File: config.mk
export PLATFORM = asap7
export DESIGN_NAME = arisc_cpu
export DESIGN_NICKNAME = d
export VERILOG_FILES = /design/src/rtl/arisc_cpu.sv
export SDC_FILE = /design/constraint.sdc
export NUM_CORES = 1
export LEC_CHECK = 0
export ABC_CLOCK_PERIOD_IN_PS = 820
export BUFFER_PORTS_ARGS = -buffer_cell BUFx3_ASAP7_75t_R
export CORE_MARGIN = 1
export CORE_UTILIZATION = 65
export CORNER = BC
export DETAILED_ROUTE_END_ITERATION = 8
export GPL_TIMING_DRIVEN = 0
export HOLD_SLACK_MARGIN = 5.0
export PLACE_DENSITY_LB_ADDON = 0.05
export SYNTH_ARGS = -nofsm -noshare
export SYNTH_HDL_FRONTEND = slang
export SYNTH_SLANG_ARGS = --single-unit
File: constraint.sdc
# times in ps, capacitances in fF
create_clock -name clk -period 820 [get_ports clk]
set_input_delay 82 -clock clk [delete_from_list [all_inputs] [get_ports clk]]
set_output_delay 82 -clock clk [all_outputs]
set_load 0.5 [all_outputs]
File: src/rtl/arisc_cpu.sv
// Multi-cycle 8-bit RISC core: IDLE/FETCH/EXEC/LOAD sequencer in front of synchronous instruction and data RAMs.
// Optional build macro ARISC_MUL_EN turns opcode 15 into MUL; otherwise opcode 15 is a NOP.
module arisc_cpu #(
  parameter int NUM_GPR = 8
) (
  input  logic        clk,
  input  logic        rstn,
  input  logic        start,
  output logic        idle,
  output logic [7:0]  iram_addr,
  input  logic [15:0] iram_dout,
  output logic [7:0]  dram_addr,
  output logic [7:0]  dram_din,
  input  logic [7:0]  dram_dout,
  output logic        dram_write
);

  localparam logic [1:0] S_IDLE  = 2'd0;
  localparam logic [1:0] S_FETCH = 2'd1;
  localparam logic [1:0] S_EXEC  = 2'd2;
  localparam logic [1:0] S_LOAD  = 2'd3;

  localparam logic [3:0] OP_HALT = 4'd0;
  localparam logic [3:0] OP_ADD  = 4'd1;
  localparam logic [3:0] OP_SUB  = 4'd2;
  localparam logic [3:0] OP_AND  = 4'd3;
  localparam logic [3:0] OP_OR   = 4'd4;
  localparam logic [3:0] OP_XOR  = 4'd5;
  localparam logic [3:0] OP_SHL  = 4'd6;
  localparam logic [3:0] OP_SHR  = 4'd7;
  localparam logic [3:0] OP_LDI  = 4'd8;
  localparam logic [3:0] OP_ADDI = 4'd9;
  localparam logic [3:0] OP_LD   = 4'd10;
  localparam logic [3:0] OP_ST   = 4'd11;
  localparam logic [3:0] OP_JMP  = 4'd12;
  localparam logic [3:0] OP_BEQZ = 4'd13;
  localparam logic [3:0] OP_BNEZ = 4'd14;
  localparam logic [3:0] OP_X15  = 4'd15;

  localparam logic [4:0] GPR_LIM = 5'(NUM_GPR);

  logic [1:0] state;
  logic [7:0] pc;
  logic [3:0] ld_rd;
  // Entries at or above NUM_GPR, and R0, are never written, so they stay at their reset value of 0.
  logic [7:0] regs [16];

  logic [3:0] op, rd, ra, rb;
  logic [7:0] imm8, va, vb, vd;
  logic [7:0] alu_res, pc_next;
  logic       wb_en, exec;

  assign op   = iram_dout[3:0];
  assign rd   = iram_dout[7:4];
  assign ra   = iram_dout[11:8];
  assign rb   = iram_dout[15:12];
  assign imm8 = {ra, rb};
  assign va   = regs[ra];
  assign vb   = regs[rb];
  assign vd   = regs[rd];

  function automatic logic writable(input logic [3:0] idx);
    return (idx != 4'd0) && ({1'b0, idx} < GPR_LIM);
  endfunction

  always_comb begin
    // NOTE: every output of this block gets a default first so no path leaves it unassigned (no latch).
    alu_res = '0;
    wb_en   = 1'b0;
    pc_next = pc + 8'd1;
    unique case (op)
      OP_ADD:  begin alu_res = va + vb;          wb_en = 1'b1; end
      OP_SUB:  begin alu_res = va - vb;          wb_en = 1'b1; end
      OP_AND:  begin alu_res = va & vb;          wb_en = 1'b1; end
      OP_OR:   begin alu_res = va | vb;          wb_en = 1'b1; end
      OP_XOR:  begin alu_res = va ^ vb;          wb_en = 1'b1; end
      OP_SHL:  begin alu_res = va << vb[2:0];    wb_en = 1'b1; end
      OP_SHR:  begin alu_res = va >> vb[2:0];    wb_en = 1'b1; end
      OP_LDI:  begin alu_res = imm8;             wb_en = 1'b1; end
      OP_ADDI: begin alu_res = vd + imm8;        wb_en = 1'b1; end
      OP_JMP:  pc_next = imm8;
      OP_BEQZ: if (vd == 8'd0) pc_next = imm8;
      OP_BNEZ: if (vd != 8'd0) pc_next = imm8;
`ifdef ARISC_MUL_EN
      OP_X15:  begin alu_res = va * vb;          wb_en = 1'b1; end
`else
      OP_X15:  ;
`endif
      default: ;
    endcase
  end

  // Data-port outputs are decoded from the registered state, so reset drops a store strobe at once.
  assign exec       = (state == S_EXEC);
  assign idle       = (state == S_IDLE);
  assign iram_addr  = pc;
  assign dram_write = exec && (op == OP_ST);
  assign dram_addr  = (exec && (op == OP_LD || op == OP_ST)) ? va : 8'd0;
  assign dram_din   = (exec && op == OP_ST) ? vd : 8'd0;

  always_ff @(posedge clk or negedge rstn) begin
    if (!rstn) begin
      state <= S_IDLE;
      pc    <= 8'd0;
      ld_rd <= 4'd0;
      for (int i = 0; i < 16; i++) regs[i] <= 8'd0;
    end else begin
      // NOTE: all state here updates with <= so every read sees the pre-edge value.
      unique case (state)
        S_IDLE: begin
          if (start) begin
            pc    <= 8'd0;
            state <= S_FETCH;
          end
        end
        S_FETCH: state <= S_EXEC;
        S_EXEC: begin
          if (op == OP_HALT) begin
            state <= S_IDLE;
          end else if (op == OP_LD) begin
            ld_rd <= rd;
            state <= S_LOAD;
          end else begin
            if (wb_en && writable(rd)) regs[rd] <= alu_res;
            pc    <= pc_next;
            state <= S_FETCH;
          end
        end
        S_LOAD: begin
          if (writable(ld_rd)) regs[ld_rd] <= dram_dout;
          pc    <= pc + 8'd1;
          state <= S_FETCH;
        end
        default: state <= S_IDLE;
      endcase
    end
  end

endmodule

==> results.cfg, run 1 <==
[die]
die_width_um = 15.2
die_area_um2 = 230
die_h_um = 15.2
io_pins = 53
initial_core_util_pct = 66.2
num_rows = 48
coreArea_um2 = 170

[min_path]
holdPathStages = 1
hold_path.class = reg2reg
worstHoldStart = regs[107]$_DFFE_PN0P_

[setup_path]
start_kind = input port
r2r-end = regs[79]$_DFFE_PN0P_
crit_type = in2reg
crit_path_top_delay_cell = OR4x2
worstRegToRegCells = 21
worstSetupEndpoint = regs[79]$_DFFE_PN0P_
crit_top_cell = INVx1
ff2ff_setup_slack_ps = 314
crit_chain = BUFx3, INVx1, AND2x2, BUFx2, AO221x1, AND3x1, AND2x2, MAJx2, MAJx2, MAJx2, INVx1, FAx1, INVx1, FAx1, INVx1, FAx1, XNOR2x2, XNOR2x2, AO32x1, OR3x1, OR3x1, OR4x2, AO21x2
r2r_start = regs[80]$_DFFE_PN0P_
max_stage_delay_ps = 44
cp.required_ps = 862
crit_arrival_ps = 579
worstPathMaxFanout = 10
startpoint = iram_dout[5]
endpoint_kind = flip-flop

[global_route]
grt_use_total_pct = 16.1
grt_overflow = 0
first_global_vias = 8558
grt_max_degree = 71
grt_pass1_wl_um = 4630

[synthesis]
yosys-top-cells-area = DFFASRHQNx1 24%, NAND2x1 8.6%, OA211x2 8.0%
async_flop_share_pct = 100
postSynthCellCount = 940
synth_area_per_cell_um2 = 0.120
syn_area_um2 = 113
synth_top_area_share_pct = 23.6
synthFlopType = DFFASRHQNx1
synth_cell_types = 47
ys_ff_latch = 70
yosys_warnings = 1
ys_seq_area_share_pct = 23.6
synth_top_area_cell = DFFASRHQNx1

[timing]
rsz0062_at_grt = no
setup-tns-final_ps = 0
period_share_pct = 65.6
setup_viol = 0
fmax_ghz = 1.86
worst_slew_pin_slew_ps = 187
slew_headroom_pct = 41.7
fin_crit_ps = 538
hold_viol = 0
slew_viol_final = 0
finClkSkew_ps = 3.28

[run_status]
status = finished clean

[route]
vias = 9955
viasPerCell = 8.57
initialDrtViolationCount = 385
dr.pass1.iters = 5
drt_wl_total_um = 3080
drc = 0
avgRoutedWirePerCell_um = 2.65
ant_nets = 0

[cts]
cts-resized-gates = 0
cts_tree = done
clk_pin_slew_ps = 16
ctsHoldBuffers = 0
cts-root-buf = BUFx4
cts_sinks = 70
cts_buffers = 9
clock_latency_ps = 47
clk_path_buf_depth = 2
post-cts-setup-buffers = 0
h-tree-depth = 3

[placement]
portBuffers = 41
place_inst = 1146
dp_hpwl_um = 2430
place_congestion = 0.640

[final_layout]
area_growth_pct = 10.2
antenna_cells = 0
drive_gt1_share_pct = 33.9
instances_no_fill = 1162
final_nets = 1095

[pwr]
cellLeakagePower_nw = 75.6
ir_worst_vdd_mv = 1.85
power_density_nw_per_um2 = 6930

[run]
drv_cap = 0
## sequential cells by signal, summed over array words and instances (netlist names)
register,cells
regs,56
iram_addr,8
ld_rd,4
state,2
## critical path, delay by kind of cell
kind | cells | cell delay [ps]
and+or+nand+nor | 6 | 154
adders and majority gates | 6 | 117
buffers and inverters | 6 | 99
xor gates and xnor gates | 2 | 50
AOI/OAI and AO/OA | 3 | 69
## cell type report
cell class,count,area [um2]
timing repair buffer,41,3.59
clock buffer,15,1.98
tie,70,3.06
inverter,91,3.98
tap,96,2.80
fill,969,46.0
buffer,80,6.59
sequential,70,26.5
multi-input combinational,698,75.4
clock inverter,1,0.0875
## routing by layer
layer / up-vias / GRT usage [%] / wire length [um]
M1: 3519 / - / -
M2: 5295 / 37.1 / 943
M3: 1029 / 33.2 / 1510
M4: 112 / 3.73 / 503
M5: 0 / 4.29 / 122
M6: 0 / 0 / 0
M7: - / 0.0500 / 0
## through the flow
stage	hold WS [ps]	power [W]	util [%]	worst slack, ps	area (um2)
final	38.7	0.000860	73.0	282	124
after global routing	39.9	0.000881	73.0	274	124
after CTS	38.6	0.000850	73.0	289	124
after detailed placement	38.4	0.000746	71.7	242	122
after global placement	38.4	0.000742	71.7	244	122
after floorplan	37.4	0.000670	-	284	116
## layout by cell type, fill, tap and decap left out, types with 50 or more instances in the layout
master / netlist / routed
INVx1: 91 / 91
DFFASRHQNx1: 70 / 70
OA211x2: 77 / 77
BUFx3: 10 / 51
AND2x2: 56 / 56
BUFx2: 62 / 63
AO21x1: 66 / 66
NAND2x1: 111 / 111
TIEHIx1: 1 / 70
NOR2x1: 50 / 50
## Yosys cell counts, types with 28 or more instances
| cell | count |
|---|---|
| DFFASRHQNx1 | 70 |
| OR3x1 | 42 |
| AO221x1 | 28 |
| OA211x2 | 77 |
| AO21x1 | 66 |
| NAND2x1 | 111 |
| BUFx2 | 62 |
| OA21x2 | 35 |
| INVx1 | 91 |
| AND3x1 | 45 |
| OAI22x1 | 34 |
| AND2x2 | 56 |
| NOR2x1 | 50 |
## worst min-delay path by stage
stage,endpoint,slack [ps]
2_1_floorplan,regs[75]$_DFFE_PN0P_,37
3_3_place_gp,regs[89]$_DFFE_PN0P_,38
3_5_place_dp,regs[107]$_DFFE_PN0P_,38
4_1_cts,regs[107]$_DFFE_PN0P_,39
5_1_grt,regs[107]$_DFFE_PN0P_,40
6_report,regs[107]$_DFFE_PN0P_,39
## where the power goes
part | switching [W] | internal, W | total (W) | leakage (nW)
Clock | 0.0000447 | 0.0000610 | 0.000106 | 1.71
Combinational | 0.000232 | 0.000234 | 0.000467 | 65.5
Sequential | 0.0000769 | 0.000210 | 0.000287 | 8.44
Total | 0.000354 | 0.000506 | 0.000860 | 75.6
## cell families (layout without fill, tap and decap cells)
family / count (synthesis) / in the layout / synth area share (%)
adders and majority gates: 10 / 10 / 1.62
DFF: 70 / 70 / 23.6
AOI/OAI and AO/OA: 329 / 329 / 35.3
xor gates and xnor gates: 23 / 23 / 3.32
buffers and inverters: 171 / 228 / 9.39
other: 1 / 70 / 0.0389
and+or+nand+nor: 336 / 336 / 26.8
(Power assumes the default switching activity.)
==> run 2: changes to the inputs <==
Settings changed: ABC_CLOCK_PERIOD_IN_PS 820 to 437, CORE_UTILIZATION 65 to 55.
Clock period 820 ps to 437 ps, I/O delays scaled along.
==> results.cfg, run 2 (synthesized netlist as in run 1, its figures left out) <==
[die]
coreArea_um2 = 200
io_pins = 53
die_area_um2 = 266
initial_core_util_pct = 56.3
num_rows = 52
die_h_um = 16.3
die_width_um = 16.3

[timing]
rsz0062_at_grt = yes
fmax_ghz = 2.16
fin_crit_ps = 464
hold_viol = 0
finClkSkew_ps = 3.56
setup-tns-final_ps = -182
timing.hold.ws_ps = 9.51
finalWorstSetupSlack_ps = -27.0
worst_slew_pin_slew_ps = 201
slew_headroom_pct = 37.1
slew_viol_final = 0
period_share_pct = 106
setup_viol = 7

[cts]
cts_buffers = 9
ctsHoldBuffers = 0
clk_pin_slew_ps = 19
cts_sinks = 70
cts-root-buf = BUFx4
clk_path_buf_depth = 2
clock_latency_ps = 48
cts_tree = done
h-tree-depth = 3

[final_layout]
largest-register = regs
final_common_cell = NAND2x1
drive_gt1_share_pct = 35.1
antenna_cells = 0
stdcell_area_um2 = 126
instances_no_fill = 1183
final_nets = 1108
largest_register_ffs = 56
most-common-layout-cells = 111 x NAND2x1, 87 x INVx1, 77 x OA211x2
area_growth_pct = 12.0

[route]
wl_m4_um = 432
viasPerCell = 8.46
dr_wl_m3_um = 1570
drt_wl_total_um = 3210
avgRoutedWirePerCell_um = 2.71
wl_m2_um = 1130
vias = 10000
dr.pass1.iters = 4
ant_nets = 0
initialDrtViolationCount = 244
drc = 0

[setup_path]
worstRegToRegCells = 21
worstPathMaxFanout = 7
ff2ff_setup_slack_ps = -27
startpoint = regs[80]$_DFFE_PN0P_
crit_arrival_ps = 508
endpoint_kind = flip-flop
cp.required_ps = 481
r2r-end = regs[95]$_DFFE_PN0P_
r2r_start = regs[80]$_DFFE_PN0P_
start_kind = flip-flop
crit_type = reg2reg

[global_route]
grt_overflow = 0
grt_pass1_wl_um = 4740
grt_use_total_pct = 14.3
first_global_vias = 8383
grt_max_degree = 71

[placement]
dp_hpwl_um = 2510
portBuffers = 41
place_inst = 1154
place_congestion = 0.659
dpl-instance-area_um2 = 123

[min_path]
hold_path.class = in2async

[run]
drv_cap = 0

[run_status]
status = complete, but fails checks
violations = setup timing

[pwr]
cellLeakagePower_nw = 77.6
power_density_nw_per_um2 = 12800
ir_worst_vdd_mv = 3.21
## run 2: cell types whose count changed in the layout (fill, tap and decap cells not counted), moves of 2 or more
cell,previous run,this run
BUFx12f,1,5
BUFx3,51,65
BUFx2,63,56
INVx3,0,2
INVx5,0,2
BUFx8,3,0
INVx2,0,4
INVx1,91,87
## run 2: final cells by class
type	instances	area (um2)
plain buffers	79	7.23
clock buffers	10	1.15
clock inverters	6	0.525
fillers	1189	74.0
inverters	91	4.04
multi-input cells	698	75.6
flip-flops and latches	70	26.5
well taps	104	3.03
tie cells	70	3.06
repair buffers	55	4.93
## run 2: worst max-delay path, cell delays in order, from the launching register on
cell         delay, ps
DFFASRHQNx1         46
NAND2x1              8
OA211x2             26
OR3x1               26
AND3x4              24
AND2x4              14
MAJx2               21
MAJx2               20
MAJx2               19
INVx2                6
FAx1                12
INVx1               14
FAx1                14
INVx1               13
FAx1                15
XNOR2x2             25
XNOR2x2             24
AO32x1              21
OR3x1               19
OR3x1               21
OR4x2               40
AO21x2              25
## run 2: power breakdown
part	internal, W	total, W	leakage [nW]	switching [W]
Combinational	0.000466	0.000920	67.9	0.000454
Sequential	0.000394	0.000531	8.44	0.000137
Clock	0.0000733	0.000168	1.30	0.0000947
Total	0.000933	0.00162	77.6	0.000686
## run 2: per-layer routing
layer,vias to the layer above,GRT usage [%],share of wire (%)
M4,75,2.25,13
M3,906,29.1,49
M5,2,2.69,2.5
M2,5474,35.6,35
M1,3546,-,-
M7,-,0,0
M6,0,0,0.094
## run 2: repair_timing
item                                    4_1_cts  5_1_grt
endpoints found under the setup margin       25       24
cloned                                        0        0
pin swaps                                    17       10
endpoints found under the hold margin         0        0
setup buffers                                14        0
gates resized for setup                       2        1
## run 2: how the worst max path moves through the flow
stage	cells after the start	end
2_1_floorplan	23	regs[103]$_DFFE_PN0P_
3_3_place_gp	23	regs[95]$_DFFE_PN0P_
3_5_place_dp	23	regs[95]$_DFFE_PN0P_
4_1_cts	21	regs[95]$_DFFE_PN0P_
5_1_grt	21	regs[95]$_DFFE_PN0P_
6_report	21	regs[95]$_DFFE_PN0P_
## run 2: through the flow
stage	utilization [%]	worst slack (ps)	total power, W
after global placement	61.5	-66.3	0.00141
after detailed placement	61.5	-66.1	0.00141
final	63.0	-27.0	0.00162
after CTS	63.0	-27.8	0.00160
after floorplan	-	-21.9	0.00126
after global routing	63.0	-37.1	0.00166
==> run 3: changes to the inputs <==
==> constraint.sdc (replaced) <==
# times in ps, capacitances in fF
create_clock -name clk -period 437 [get_ports clk]
set_input_delay 87.4 -clock clk [delete_from_list [all_inputs] [get_ports clk]]
set_output_delay 87.4 -clock clk [all_outputs]
set_load 0.5 [all_outputs]
==> results.cfg, run 3 (synthesized netlist as in run 1, its figures left out) <==
[run_status]
status = complete, but fails checks
violations = setup timing

[global_route]
first_global_vias = 8333
grt_pass1_wl_um = 4730
grt_use_total_pct = 14.3
grt_overflow = 0
grt_max_degree = 71

[cts]
cts_buffers = 9
clock_latency_ps = 48
cts-root-buf = BUFx4
clk_path_buf_depth = 2
h-tree-depth = 3
clk_pin_slew_ps = 18
cts_sinks = 70
cts_tree = done

[timing]
finClkSkew_ps = 3.43
rsz0062_at_grt = yes
finalWorstSetupSlack_ps = -48.0
worst_slew_pin_slew_ps = 179
period_share_pct = 111
fmax_ghz = 2.06
slew_headroom_pct = 44.1
slew_viol_final = 0
fin_crit_ps = 485
setup_viol = 7
hold_viol = 0

[run]
drv_cap = 0

[route]
drt_wl_total_um = 3230
ant_nets = 0
initialDrtViolationCount = 382
drc = 0
wl_m4_um = 424
viasPerCell = 8.42
avgRoutedWirePerCell_um = 2.71
wl_m2_um = 1130
dr_wl_m3_um = 1610
dr.pass1.iters = 4
vias = 10000

[die]
coreArea_um2 = 200
num_rows = 52
die_width_um = 16.3
die_h_um = 16.3
die_area_um2 = 266
io_pins = 53
initial_core_util_pct = 56.3

[placement]
portBuffers = 41
dpl-instance-area_um2 = 123
place_congestion = 0.668
dp_hpwl_um = 2510
dp_slack_ps = -114
place_inst = 1154

[setup_path]
worstPathMaxFanout = 7
crit_chain = BUFx12f, BUFx12f, NAND2x2, OA211x2, OR3x1, AND3x4, AND2x4, MAJx2, MAJx2, MAJx2, INVx2, FAx1, INVx1, FAx1, INVx1, FAx1, XNOR2x2, XNOR2x2, AO32x1, OR3x1, OR3x1, OR4x2, AO21x2
crit_arrival_ps = 527
cp.required_ps = 479
crit_type = in2reg
start_kind = input port
max_stage_delay_ps = 40
endpoint_kind = flip-flop
crit_path_top_delay_cell = OR4x2

[final_layout]
fin_util_pct = 63.7
drive_gt1_share_pct = 35.9
area_growth_pct = 13.3
n_fill_cell = 1205
largest_register_ffs = 56
antenna_cells = 0
largest-register = regs
most-common-layout-cells = 108 x NAND2x1, 88 x INVx1, 77 x OA211x2
instances_no_fill = 1189
final_common_cell = NAND2x1
stdcell_area_um2 = 128
final_nets = 1114

[pwr]
power_density_nw_per_um2 = 12700
cellLeakagePower_nw = 79.1
ir_worst_vdd_mv = 3.05
power_w = 0.00162

[min_path]
hold_path.class = reg2reg
==> run 3: cell types whose count changed in the layout (fill, tap and decap cells not counted), sizes merged <==
cell,change
BUF,+8
INV,-2
==> run 3: stage by stage <==
stage / hold slack [ps] / setup TNS, ps
global placement: 38.3 / -2653
detailed placement: 38.5 / -2641
floorplan: 37.4 / -632
global route: 39.1 / -406
CTS: 38.7 / -368
finish: 38.5 / -326
==> run 3: metal layers <==
layer	track usage (%)	part of all wire (%)
M2	35.5	35
M3	29.6	50
M4	2.05	13
M5	2.11	2.1
M6	0	0
M7	0	0
==> run 3: worst max-delay path: cells and delay by family <==
family	cells	cell delay (ps)
adders and majority gates	6	104
AOI/OAI and AO/OA	3	71
and+or+nand+nor	7	148
buffers and inverters	5	58
xor gates and xnor gates	2	48
==> run 3: worst paths after layout <==
path | start | end | slack (ps) | cells after the start
min in group asynchronous | rstn | regs[90]$_DFFE_PN0P_ | 57 | 1
worst min-delay path | regs[90]$_DFFE_PN0P_ | regs[90]$_DFFE_PN0P_ | 38 | 1
worst min register to register | regs[90]$_DFFE_PN0P_ | regs[90]$_DFFE_PN0P_ | 38 | 1
max in group asynchronous | rstn | regs[64]$_DFFE_PN0P_ | 335 | 1
worst max-delay path | iram_dout[4] | regs[111]$_DFFE_PN0P_ | -48 | 23
worst max register to register | regs[80]$_DFFE_PN0P_ | regs[111]$_DFFE_PN0P_ | -45 | 21
==> run 3: what timing repair did <==
item,in CTS,in global routing
gates resized for setup,14,9
pin swaps,20,17
hold buffers,0,0
cloned,1,1
endpoints found under the setup margin,31,29
setup buffers,10,9
==> run 3: power by group <==
part / total, W / internal, W / switching [W]
combinational: 0.000901 / 0.000459 / 0.000442
sequential: 0.000540 / 0.000394 / 0.000146
clock: 0.000181 / 0.0000904 / 0.0000904
total: 0.00162 / 0.000944 / 0.000678
==> run 3: cell type report <==
class / count / area (um2) / area share (%)
Clock buffer: 12 / 1.50 / 1.18
Tie cell: 70 / 3.06 / 2.40
Multi-Input combinational cell: 698 / 75.9 / 59.5
Tap cell: 104 / 3.03 / 2.38
Inverter: 91 / 4.05 / 3.18
Timing Repair Buffer: 62 / 5.55 / 4.35
Clock inverter: 4 / 0.335 / 0.263
Buffer: 78 / 7.63 / 5.98
Sequential cell: 70 / 26.5 / 20.8
